## src/rtl/msg_pkg.sv

```systemverilog
// Shared definitions for the message frame detector.
//   - FRAME_A / FRAME_B : the two fixed ASCII frames, index 0 is the first byte on the wire
//   - LEN_A / LEN_B     : frame lengths
//   - WIN_LEN           : comparison window length (longest frame)
//   - state_e           : sync FSM states
//   - frame_class()     : maps the 2-bit select to a frame class (0 = A, 1 = B)
package msg_pkg;

  localparam int LEN_A   = 9;
  localparam int LEN_B   = 7;
  localparam int WIN_LEN = LEN_A;

  // "Guatemala"
  localparam logic [0:LEN_A-1][7:0] FRAME_A = {
    8'h47, 8'h75, 8'h61, 8'h74, 8'h65, 8'h6D, 8'h61, 8'h6C, 8'h61
  };

  // "QQuetza"
  localparam logic [0:LEN_B-1][7:0] FRAME_B = {
    8'h51, 8'h51, 8'h75, 8'h65, 8'h74, 8'h7A, 8'h61
  };

  typedef enum logic [0:0] {
    HUNT   = 1'b0,
    LOCKED = 1'b1
  } state_e;

  // 00/11 select frame A, 01/10 select frame B, so the class is the XOR of the bits.
  function automatic logic frame_class(input logic [1:0] sel);
    return sel[1] ^ sel[0];
  endfunction

endpackage

```

## src/rtl/msg_window.sv

```systemverilog
// Byte window and frame comparators.
//   clk, reset : clock and synchronous active-high reset
//   en_i       : byte valid; the window shifts only when set
//   d_i        : incoming byte
//   hit_a_o    : combinational, d_i completes frame A this cycle (gated by en_i)
//   hit_b_o    : combinational, d_i completes frame B this cycle (gated by en_i)
// The 9-byte comparison window is the 8 stored bytes plus the live d_i, so a
// frame is recognised on the same edge that samples its last byte.
module msg_window
  import msg_pkg::*;
(
  input  logic       clk,
  input  logic       reset,
  input  logic       en_i,
  input  logic [7:0] d_i,
  output logic       hit_a_o,
  output logic       hit_b_o
);

  // Index WIN_LEN-2 holds the most recent stored byte.
  logic [0:WIN_LEN-2][7:0] win_q, win_d;
  logic [0:WIN_LEN-1][7:0] seq;

  assign seq = {win_q, d_i};

  always_comb begin
    win_d = win_q;
    if (en_i) begin
      win_d = {win_q[1:WIN_LEN-2], d_i};
    end
  end

  // Reset to 0x00: that byte occurs in neither frame, so a stale window cannot match.
  always_ff @(posedge clk) begin
    if (reset) begin
      win_q <= '0;
    end else begin
      win_q <= win_d;
    end
  end

  // Frame B uses only the newest LEN_B bytes; overlapping prefixes fall out naturally.
  assign hit_a_o = en_i && (seq == FRAME_A);
  assign hit_b_o = en_i && (seq[WIN_LEN-LEN_B:WIN_LEN-1] == FRAME_B);

endmodule

```

## src/rtl/msg_frame_detector.sv

```systemverilog
// Receive-side frame detector for the looping "Guatemala" / "QQuetza" streams.
//   clk, reset : clock and synchronous active-high reset
//   EN         : byte valid, d_in is sampled only when set
//   d_in       : incoming ASCII byte
//   select     : expected frame class (00/11 = A, 01/10 = B)
//   match_a/b  : one-cycle pulse after the edge that sampled the last byte of a frame
//   locked     : high while synchronised to the selected frame
//   err        : one-cycle pulse when a locked frame boundary does not match
//   char_idx   : bytes accepted since the last frame end while locked, 0 in HUNT
//   frame_cnt  : saturating count of accepted selected-frame matches
// Handshake: a byte is transferred on every rising edge with EN=1; there is no
// backpressure. When EN=0 the pulses drop and all other state holds.
module msg_frame_detector
  import msg_pkg::*;
#(
  parameter int CNT_W = 8
) (
  input  logic             clk,
  input  logic             reset,
  input  logic             EN,
  input  logic [7:0]       d_in,
  input  logic [1:0]       select,
  output logic             match_a,
  output logic             match_b,
  output logic             locked,
  output logic             err,
  output logic [3:0]       char_idx,
  output logic [CNT_W-1:0] frame_cnt
);

  logic hit_a, hit_b;

  msg_window u_window (
    .clk     (clk),
    .reset   (reset),
    .en_i    (EN),
    .d_i     (d_in),
    .hit_a_o (hit_a),
    .hit_b_o (hit_b)
  );

  state_e           state_q, state_d;
  logic [3:0]       idx_q, idx_d;
  logic [CNT_W-1:0] cnt_q, cnt_d;
  logic             err_q, err_d;
  logic             ma_q, ma_d;
  logic             mb_q, mb_d;
  logic             cls_q, cls_d;

  logic             sel_cls;
  logic             sel_hit;
  logic [3:0]       last_idx;
  logic [CNT_W-1:0] cnt_inc;

  assign sel_cls  = frame_class(select);
  assign sel_hit  = sel_cls ? hit_b : hit_a;
  assign last_idx = sel_cls ? 4'(LEN_B - 1) : 4'(LEN_A - 1);
  assign cnt_inc  = (cnt_q == '1) ? cnt_q : cnt_q + 1'b1;

  always_comb begin
    state_d = state_q;
    idx_d   = idx_q;
    cnt_d   = cnt_q;
    cls_d   = cls_q;
    err_d   = 1'b0;
    // hit_x is already gated by EN, so the pulses drop on idle cycles.
    ma_d    = hit_a;
    mb_d    = hit_b;

    if (EN) begin
      cls_d = sel_cls;
      unique case (state_q)
        HUNT: begin
          if (sel_hit) begin
            state_d = LOCKED;
            idx_d   = '0;
            cnt_d   = cnt_inc;
          end
        end
        LOCKED: begin
          // A frame-class switch wins over any boundary result on the same byte.
          if (sel_cls != cls_q) begin
            state_d = HUNT;
            idx_d   = '0;
          end else if (idx_q == last_idx) begin
            idx_d = '0;
            if (sel_hit) begin
              cnt_d = cnt_inc;
            end else begin
              err_d   = 1'b1;
              state_d = HUNT;
            end
          end else begin
            // Off-boundary matches do not resynchronise.
            idx_d = idx_q + 4'd1;
          end
        end
        default: begin
          state_d = HUNT;
          idx_d   = '0;
        end
      endcase
    end
  end

  always_ff @(posedge clk) begin
    if (reset) begin
      state_q <= HUNT;
      idx_q   <= '0;
      cnt_q   <= '0;
      cls_q   <= 1'b0;
      err_q   <= 1'b0;
      ma_q    <= 1'b0;
      mb_q    <= 1'b0;
    end else begin
      state_q <= state_d;
      idx_q   <= idx_d;
      cnt_q   <= cnt_d;
      cls_q   <= cls_d;
      err_q   <= err_d;
      ma_q    <= ma_d;
      mb_q    <= mb_d;
    end
  end

  assign match_a   = ma_q;
  assign match_b   = mb_q;
  assign locked    = (state_q == LOCKED);
  assign err       = err_q;
  assign char_idx  = idx_q;
  assign frame_cnt = cnt_q;

endmodule

```

## config.mk

```make
export PLATFORM = asap7
export DESIGN_NAME = msg_frame_detector
export DESIGN_NICKNAME = d
export VERILOG_FILES = /design/src/rtl/msg_pkg.sv /design/src/rtl/msg_window.sv /design/src/rtl/msg_frame_detector.sv
export SDC_FILE = /design/constraint.sdc
export NUM_CORES = 1
export LEC_CHECK = 0
export ABC_CLOCK_PERIOD_IN_PS = 340
export BUFFER_PORTS_ARGS = -buffer_cell BUFx4_ASAP7_75t_R
export CAP_MARGIN = 25
export CORE_MARGIN = 1.5
export CORE_UTILIZATION = 46
export CORNER = BC
export CTS_BUF_LIST = BUFx2_ASAP7_75t_R
export DETAILED_ROUTE_END_ITERATION = 8
export PLACE_DENSITY = 0.66
export SYNTH_ARGS = -nofsm -noshare
export SYNTH_HDL_FRONTEND = slang
export SYNTH_HIERARCHICAL = 1
export SYNTH_MINIMUM_KEEP_SIZE = 0
export SYNTH_SLANG_ARGS = --single-unit
```

## constraint.sdc

```tcl
# times in ps, capacitances in fF
create_clock -name clk -period 340 [get_ports clk]
set_input_delay 0 -clock clk [delete_from_list [all_inputs] [get_ports clk]]
set_output_delay 0 -clock clk [all_outputs]
set_load 10 [all_outputs]
```

Word level (Yosys, flattened, before mapping):

Index checks and enable logic that the tools add are counted.

* input port bits: 13
* memories: 0
* flip-flop bits (word level): 81
* logic and storage cells: 50
* bits in writable memories: 0
* bits in latches: 0
* ROM bits: 0

* equality and inequality tests: 8
* reduce and logical (&&, ||, !) cells: 5
* add/sub/neg operators: 2
* bitwise gates (word level): 4
* mux-type cells: 16
* $lt $le $gt $ge: 0
* divide/modulo/power cells: 0
* shifts and indexed selects: 0
* multipliers: 0

Operator list (number)
* $eq 72x71->1 const B: 1
* $eq 56x55->1 const B: 1
* $mux 8: 4
* $mux 4: 4
* $pmux 8 s2: 1
* $add 8x1->8 const B: 1
* $eq 8x8->1 const B: 1
* $pmux 4 s2: 1
* $mux 1: 5
* $reduce_or 5->1: 1
* $add 4x1->4 const B: 1
* $eq 4x4->1: 1
* $ne 2x2->1 const B: 2
* $not 1->1: 3
* $reduce_and 3->1: 1
* $logic_and 1x1->1: 2
* $ne 2x1->1 const B: 1
* $pmux 1 s2: 1
* $reduce_and 2->1: 1
* $ne 1x1->1: 1
* $xor 1x1->1: 1

Logic depth before layout (Yosys ltp):

Gate-level depths: netlist (run 1).

* depth after elaboration: 7
* gate-level depth with buffers: 11

Modules after synthesis:

Netlist (run 1), hierarchy kept.

Modules (own cells, without submodules)
* msg_window: seq. area each 18.662 µm², cells each 285, area an instance 38.287 µm², instances 1
* msg_frame_detector: seq. area each 4.957 µm², cells each 104, area an instance 13.093 µm², instances 1

Worst setup path before layout (run 1):

No wires, ideal clock.

* path kind: reg2reg
* start: reg u_window.win_q (netlist bit u_window/seq[31])
* end: reg cnt_q[4], in the netlist frame_cnt[4]
* library setup time: 15.3 ps
* data arrival time: 271.9 ps
* required time: 324.7 ps
* cell stages (with the launch flop): 11
* buffers on the path: 0
* slack: 52.8 ps
* cells stage by stage: DFFHQNx1 AND4x1 AND4x1 AND5x1 AND4x1 AND5x2 AND3x1 OA211x2 OA211x2 AO21x1 AND3x2

* longest elaborated chain between the ends: 7
* elaborated cells between the ends (all ways): 9
* those cells by class: eq/ne (2); mux (5); reduce/logical (2)

Ends and longest elaborated chain
* start, declared: line msg_window.sv:21 `logic [0:WIN_LEN-2][7:0] win_q, win_d;`
* start signal, assigned: line msg_window.sv:38 `win_q <= win_d;`
* $eq 56x55->1 *: line msg_window.sv:44 `assign hit_b_o = en_i && (seq[WIN_LEN-LEN_B:WIN_LEN-1] == FRAME_B);`
* $logic_and 1x1->1 *: line msg_window.sv:44
* via hit_b: line msg_frame_detector.sv:31 `logic hit_a, hit_b;`
* $mux 1 *: line msg_frame_detector.sv:56 `assign sel_hit = sel_cls ? hit_b : hit_a;`
* $mux 8 *
* $mux 8 (2 in a row)
* $pmux 8 s2 *
* end signal, assigned: line msg_frame_detector.sv:118 `cnt_q <= cnt_d;`
* end, declared: line msg_frame_detector.sv:44 `logic [CNT_W-1:0] cnt_q, cnt_d;`

The timed path passes the listed nets; every way through them passes the cells marked *. The select of a mux whose other input is x is not followed.
A chain may end at the register's enable or synchronous reset.

Final worst setup path (run 1):

Ends and elaborated chain as after synthesis.

==> results of run 1 <==
## logic make-up (layout without fill, tap and decap cells)
family / after synthesis / in the layout / share of synthesized area
buf+inv: 87 / 144 / 0.0865
flops: 81 / 81 / 0.460
xor+xnor: 9 / 9 / 0.0284
compound gates: 83 / 83 / 0.186
simple gates: 129 / 129 / 0.239
## cells in the mapped netlist, types with 5 or more instances
cell | count | area share
AND2x2 | 6 | 0.010
AND3x1 | 6 | 0.010
AND4x1 | 14 | 0.028
BUFx2 | 22 | 0.031
DFFHQNx1 | 81 | 0.46
INVx1 | 65 | 0.055
NAND2x1 | 68 | 0.12
NOR2x1 | 8 | 0.014
OA211x2 | 69 | 0.16
OA21x2 | 5 | 0.0099
OR4x1 | 10 | 0.020
OR5x1 | 6 | 0.014
XNOR2x2 | 7 | 0.022
## layer usage
metal | vias up | GRT usage | wire (um)
M5 | 0 | 0.0224 | 22
M6 | 0 | 0 | 0
M2 | 1889 | 0.145 | 376
M3 | 148 | 0.112 | 423
M4 | 32 | 0.0137 | 50
M7 | - | 0 | 0
M1 | 1434 | - | -
## per-stage QoR
| stage | area, um^2 | hold WS [ps] | setup slack [ps] |
|---|---|---|---|
| global placement | 55.2 | 17.4 | 46.1 |
| floorplan | 51.4 | 10.3 | 52.8 |
| detailed placement | 55.2 | 17.5 | 42.6 |
| global route | 58.6 | 1.36 | 38.2 |
| CTS | 58.5 | 1.21 | 44.2 |
| finish | 58.6 | 2.76 | 44.2 |
## power breakdown
part,leakage (nW),total (mW),switching [mW],internal [mW]
Clock,0.598,0.164,0.120,0.0439
Combinational,22.1,0.0858,0.0387,0.0471
Sequential,13.1,0.394,0.0164,0.377
## how the worst min path moves through the flow
stage | startpoint | cells past startpoint | to
4_1_cts | d_in[7] | 4 | u_window/seq[15]
3_5_place_dp | reset | 2 | frame_cnt[7]
3_3_place_gp | reset | 2 | frame_cnt[7]
5_1_grt | EN | 4 | u_window/seq[27]
2_1_floorplan | EN | 2 | locked
6_report | reset | 5 | frame_cnt[6]
## tightest hold or removal path, stage by stage
cell and delay (ps):
BUFx2 10, BUFx4 17, INVx1 19, OAI21x1 10, AOI21x1 6
## flip-flops by register name, summed over array words and instances, names as in the netlist
register,flops
char_idx,4
cls_q,1
err,1
frame_cnt,8
locked,1
match_a,1
match_b,1
u_window/seq,64
## layout make-up
type,count,area share
Sequential cell,81,0.403
Multi-Input combinational cell,221,0.398
Timing Repair Buffer,65,0.0958
Inverter,65,0.0485
Tap cell,76,0.0378
Clock buffer,10,0.0124
Clock inverter,4,0.00448
==> results.json, run 1 <==
{
  "cp_top_family": "simple AND/OR/NAND/NOR gates",
  "power_uw": 643,
  "drt_iter0_drc": 111,
  "dp_hpwl_um": 586,
  "overflow": 0,
  "layout-drive-gt1-share": 0.386,
  "die_y_um": 13.6,
  "clk_pin_slew_ps": 27,
  "critPathArrivalTime_ps": 335,
  "max_freq_mhz": 3380,
  "grt_pass1_vias": 3052,
  "postCtsSetupRepairBufs": 0,
  "layout.cells.non_filler": 522,
  "layout_commonest_cell": "DFFHQNx1",
  "worst_slew_pin_slew_ps": 170,
  "status": "finished clean",
  "rsz0062_at_grt": "no",
  "path_max_fanout": 3,
  "cp_common_cell": "AND4x1",
  "cts_buffer_depth": 2,
  "syn2layout_area_growth_pct": 14.0,
  "setup_tns_ps": 0,
  "cp.required_ps": 379,
  "min_period_ps": 296,
  "antennaDiodeCount": 0,
  "yosys_most_used_dff": "DFFHQNx1",
  "crit_cells": 10,
  "drv_slew": 0,
  "reg2regPathDepth": 10,
  "synthArstFlopShare": 0,
  "final_core_util": 0.542,
  "core_um2": 108,
  "synthesis.area_um2": 51.4,
  "maxCapViolations": 0,
  "yosysSeqAreaShare": 0.460,
  "grt_first_pass_wirelength_mm": 1.43,
  "gp_congestion": 0.518,
  "finalHoldViolCount": 0,
  "slowest_delay_ps": 48,
  "initial_core_util": 0.476,
  "nets": 456,
  "syn_inst": 389,
  "cp.buffers_inverters": 0,
  "critPathCaptureType": "register",
  "setup.worst_path.end": "frame_cnt[4]",
  "p_leak_nw": 35.8,
  "worst_ir_drop_vdd_mv": 3.95,
  "path_class": "register to register",
  "htreeDepth": 3,
  "portBuffers": 28,
  "finClkSkew_ps": 4.07,
  "cts_buffers": 9,
  "crit_slowest_cell": "DFFHQNx1",
  "place_inst": 475,
  "grt_usage": 0.0597,
  "cp_cell_sequence": "AND4x1 -> AND4x1 -> AND5x1 -> AND4x1 -> AND5x2 -> AND3x1 -> OA211x2 -> OA211x2 -> AO21x1 -> AND3x2",
  "final.fill_count": 566,
  "num_rows": 38,
  "reg2reg_slack_ps": 44,
  "grt_max_degree": 71,
  "syn_avg_cell_area_um2": 0.132,
  "setup_viol": 0,
  "crit_path_start_kind": "register",
  "layout_common_cells": "81 x DFFHQNx1, 69 x OA211x2, 68 x NAND2x1",
  "cellPowerDensity_nw_per_um2": 11000,
  "synth_fp_nets": 402,
  "synth_cell_type_count": 28,
  "synth-seq-cells": 81,
  "die_w_um": 13.6,
  "hold_path_class": "input pin to register",
  "finalWirelength_um": 872,
  "yosysWarnings": 33,
  "timing.rr.start": "u_window/seq[31]",
  "worstSetupStartpoint": "u_window/seq[31]",
  "cts_tree": "built",
  "drc": 0,
  "die_area_um2": 184,
  "ios": 29,
  "clock_latency_ps": 47,
  "vias_per_cell": 6.71,
  "ant_nets": 0,
  "seqCellArea_um2": 23.6,
  "clkSinkCount": 81,
  "cts.hold.buffers_added": 32,
  "cts_root_buf": "BUFx2",
  "multi_input_area_um2": 23.3,
  "max_slew_margin": 0.469,
  "wl_per_cell_um": 1.67,
  "reg2reg_to": "frame_cnt[4]",
  "fin_crit_sh": 0.870,
  "num_vias": 3503,
  "drt_first_pass_iters": 2,
  "postCtsResizedCells": 0
}
Power figures use the tool's default switching activity.
==> run 2, diff against run 1 <==
--- a/config.mk
+++ b/config.mk
@@ -11,9 +11,10 @@
 export CORE_MARGIN = 1.5
 export CORE_UTILIZATION = 46
 export CORNER = BC
-export CTS_BUF_LIST = BUFx2_ASAP7_75t_R
+export CTS_BUF_LIST = BUFx16f_ASAP7_75t_R
 export DETAILED_ROUTE_END_ITERATION = 8
 export PLACE_DENSITY = 0.66
+export RECOVER_POWER = 25
 export SYNTH_ARGS = -nofsm -noshare
 export SYNTH_HDL_FRONTEND = slang
 export SYNTH_HIERARCHICAL = 1
==> results.json, run 2 (synthesis gave the netlist of run 1 again) <==
{
  "pwr-share-comb": 0.090,
  "cp_common_cell": "AND4x1",
  "initial_core_util": 0.476,
  "m2Wirelength_um": 368,
  "nets": 436,
  "cts_buffer_depth": 2,
  "wl_m4_um": 50,
  "hold_path_class": "input pin to register",
  "antennaDiodeCount": 0,
  "syn2layout_area_growth_pct": 15.3,
  "num_rows": 38,
  "min_period_ps": 295,
  "layout-drive-gt1-share": 0.354,
  "die_area_um2": 184,
  "critPathCaptureType": "register",
  "slowest_delay_ps": 44,
  "postCtsResizedCells": 0,
  "finClkSkew_ps": 3.38,
  "dp_hpwl_um": 586,
  "crit_slowest_cell": "DFFHQNx1",
  "reg2reg_to": "frame_cnt[4]",
  "wl_m3_um": 411,
  "clock_latency_ps": 38,
  "reg2regPathDepth": 10,
  "rsz0062_at_grt": "no",
  "p_sw_uw": 201,
  "cts_root_buf": "BUFx16f",
  "finalHoldViolCount": 0,
  "cts_buffers": 9,
  "max_slew_margin": 0.255,
  "crit_cells": 10,
  "clock_power_share": 0.465,
  "setup.worst_path.end": "frame_cnt[4]",
  "vias_per_cell": 6.72,
  "status": "finished clean",
  "path_class": "register to register",
  "num_vias": 3371,
  "portBuffers": 28,
  "core_um2": 108,
  "grt_usage": 0.0582,
  "p_leak_nw": 37.2,
  "setup_tns_ps": 0,
  "worst_ir_drop_vdd_mv": 5.90,
  "drc": 0,
  "path_max_fanout": 3,
  "layout_commonest_cell": "DFFHQNx1",
  "finalWirelength_um": 848,
  "maxCapViolations": 0,
  "grt_max_degree": 71,
  "setup_viol": 0,
  "clk_pin_slew_ps": 9,
  "worstSetupStartpoint": "u_window/seq[31]",
  "cellPowerDensity_nw_per_um2": 15200,
  "drt_iter0_drc": 124,
  "largest_reg_flops": 64,
  "cts_tree": "built",
  "drv_slew": 0,
  "final.fill_count": 553,
  "ios": 29,
  "htreeDepth": 3,
  "drt_first_pass_iters": 4,
  "gp_congestion": 0.518,
  "final_core_util": 0.548,
  "cp_top_family": "simple AND/OR/NAND/NOR gates",
  "timing.rr.start": "u_window/seq[31]",
  "die_w_um": 13.6,
  "cp.buffers_inverters": 0,
  "layout_common_cells": "81 x DFFHQNx1, 69 x OA211x2, 68 x NAND2x1",
  "max_freq_mhz": 3390,
  "reg2reg_slack_ps": 45,
  "cp_cell_sequence": "AND4x1 -> AND4x1 -> AND5x1 -> AND4x1 -> AND5x2 -> AND3x1 -> OA211x2 -> OA211x2 -> AO21x1 -> AND3x2",
  "overflow": 0,
  "grt_first_pass_wirelength_mm": 1.41,
  "p_seq_frac": 0.445,
  "die_y_um": 13.6,
  "wl_per_cell_um": 1.69,
  "grt_pass1_vias": 2988,
  "cp.required_ps": 367,
  "crit_path_start_kind": "register",
  "swShare": 0.224,
  "ant_nets": 0,
  "worst_slew_pin_slew_ps": 238,
  "intPower_uw": 696,
  "critPathArrivalTime_ps": 321,
  "fin_crit_sh": 0.866,
  "clkSinkCount": 81
}
## run 2: cell types whose count changed in the layout (fill, tap and decap cells not counted)
cell / delta
INVx4: -1
BUFx2: -17
BUFx16f: +10
BUFx3: -2
BUFx4: -11
INVx1: +1
## run 2: power groups by stage
stage          registers (mW)  logic (mW)  clock network [mW]
6_report                0.399      0.0811               0.417
3_3_place_gp            0.407      0.0759                   0
2_1_floorplan           0.405      0.0661                   0
3_5_place_dp            0.407      0.0762                   0
5_1_grt                 0.400      0.0857               0.431
4_1_cts                 0.399      0.0795               0.421
## run 2: layout make-up
type	count	area, um^2	share of cell area
clock inverter	4	0.219	0.00369
clock buffer	10	3.21	0.0542
multi-input combinational	221	23.3	0.394
inverter	65	2.84	0.0480
tap	76	2.22	0.0374
sequential	81	23.6	0.399
timing repair buffer	45	3.81	0.0643
## run 2: tightest hold or removal path, delay by kind of cell
family | cells | cell delay [ps]
compound gates | 1 | 21
buf+inv | 2 | 27
## run 2: metal layers
| layer | part of all wire | track usage |
|---|---|---|
| M2 | 0.43 | 0.140 |
| M5 | 0.020 | 0.0161 |
| M7 | 0 | 0 |
| M4 | 0.059 | 0.0185 |
| M6 | 0 | 0 |
| M3 | 0.48 | 0.110 |
## run 2: worst min-delay path by stage
stage                     cells after the start               end    start  slack (ps)
after CTS                                     3  u_window/seq[11]  d_in[3]         0.1
after global routing                          3  u_window/seq[11]  d_in[3]         0.3
after detailed placement                      2      frame_cnt[7]    reset          17
after floorplan                               2            locked       EN          10
after global placement                        2      frame_cnt[7]    reset          17
final                                         3  u_window/seq[11]  d_in[3]           1
## run 2: what timing repair did
action / 4_1_cts / 5_1_grt
hold buffers: 12 / 1
hold endpoints to repair: 17 / 1
setup buffers: 0 / 0
## run 2: stage by stage
stage          instances  power [mW]  hold slack (ps)  setup WS [ps]  instance area, um^2
6_report             502       0.897             1.22           45.4                 59.2
5_1_grt              502       0.916            0.307           39.6                 59.2
4_1_cts              501       0.899            0.118           46.0                 59.5
3_5_place_dp         475       0.484             17.5           42.6                 55.2
3_3_place_gp         475       0.483             17.4           46.1                 55.2
2_1_floorplan        389       0.471             10.3           52.8                 51.4
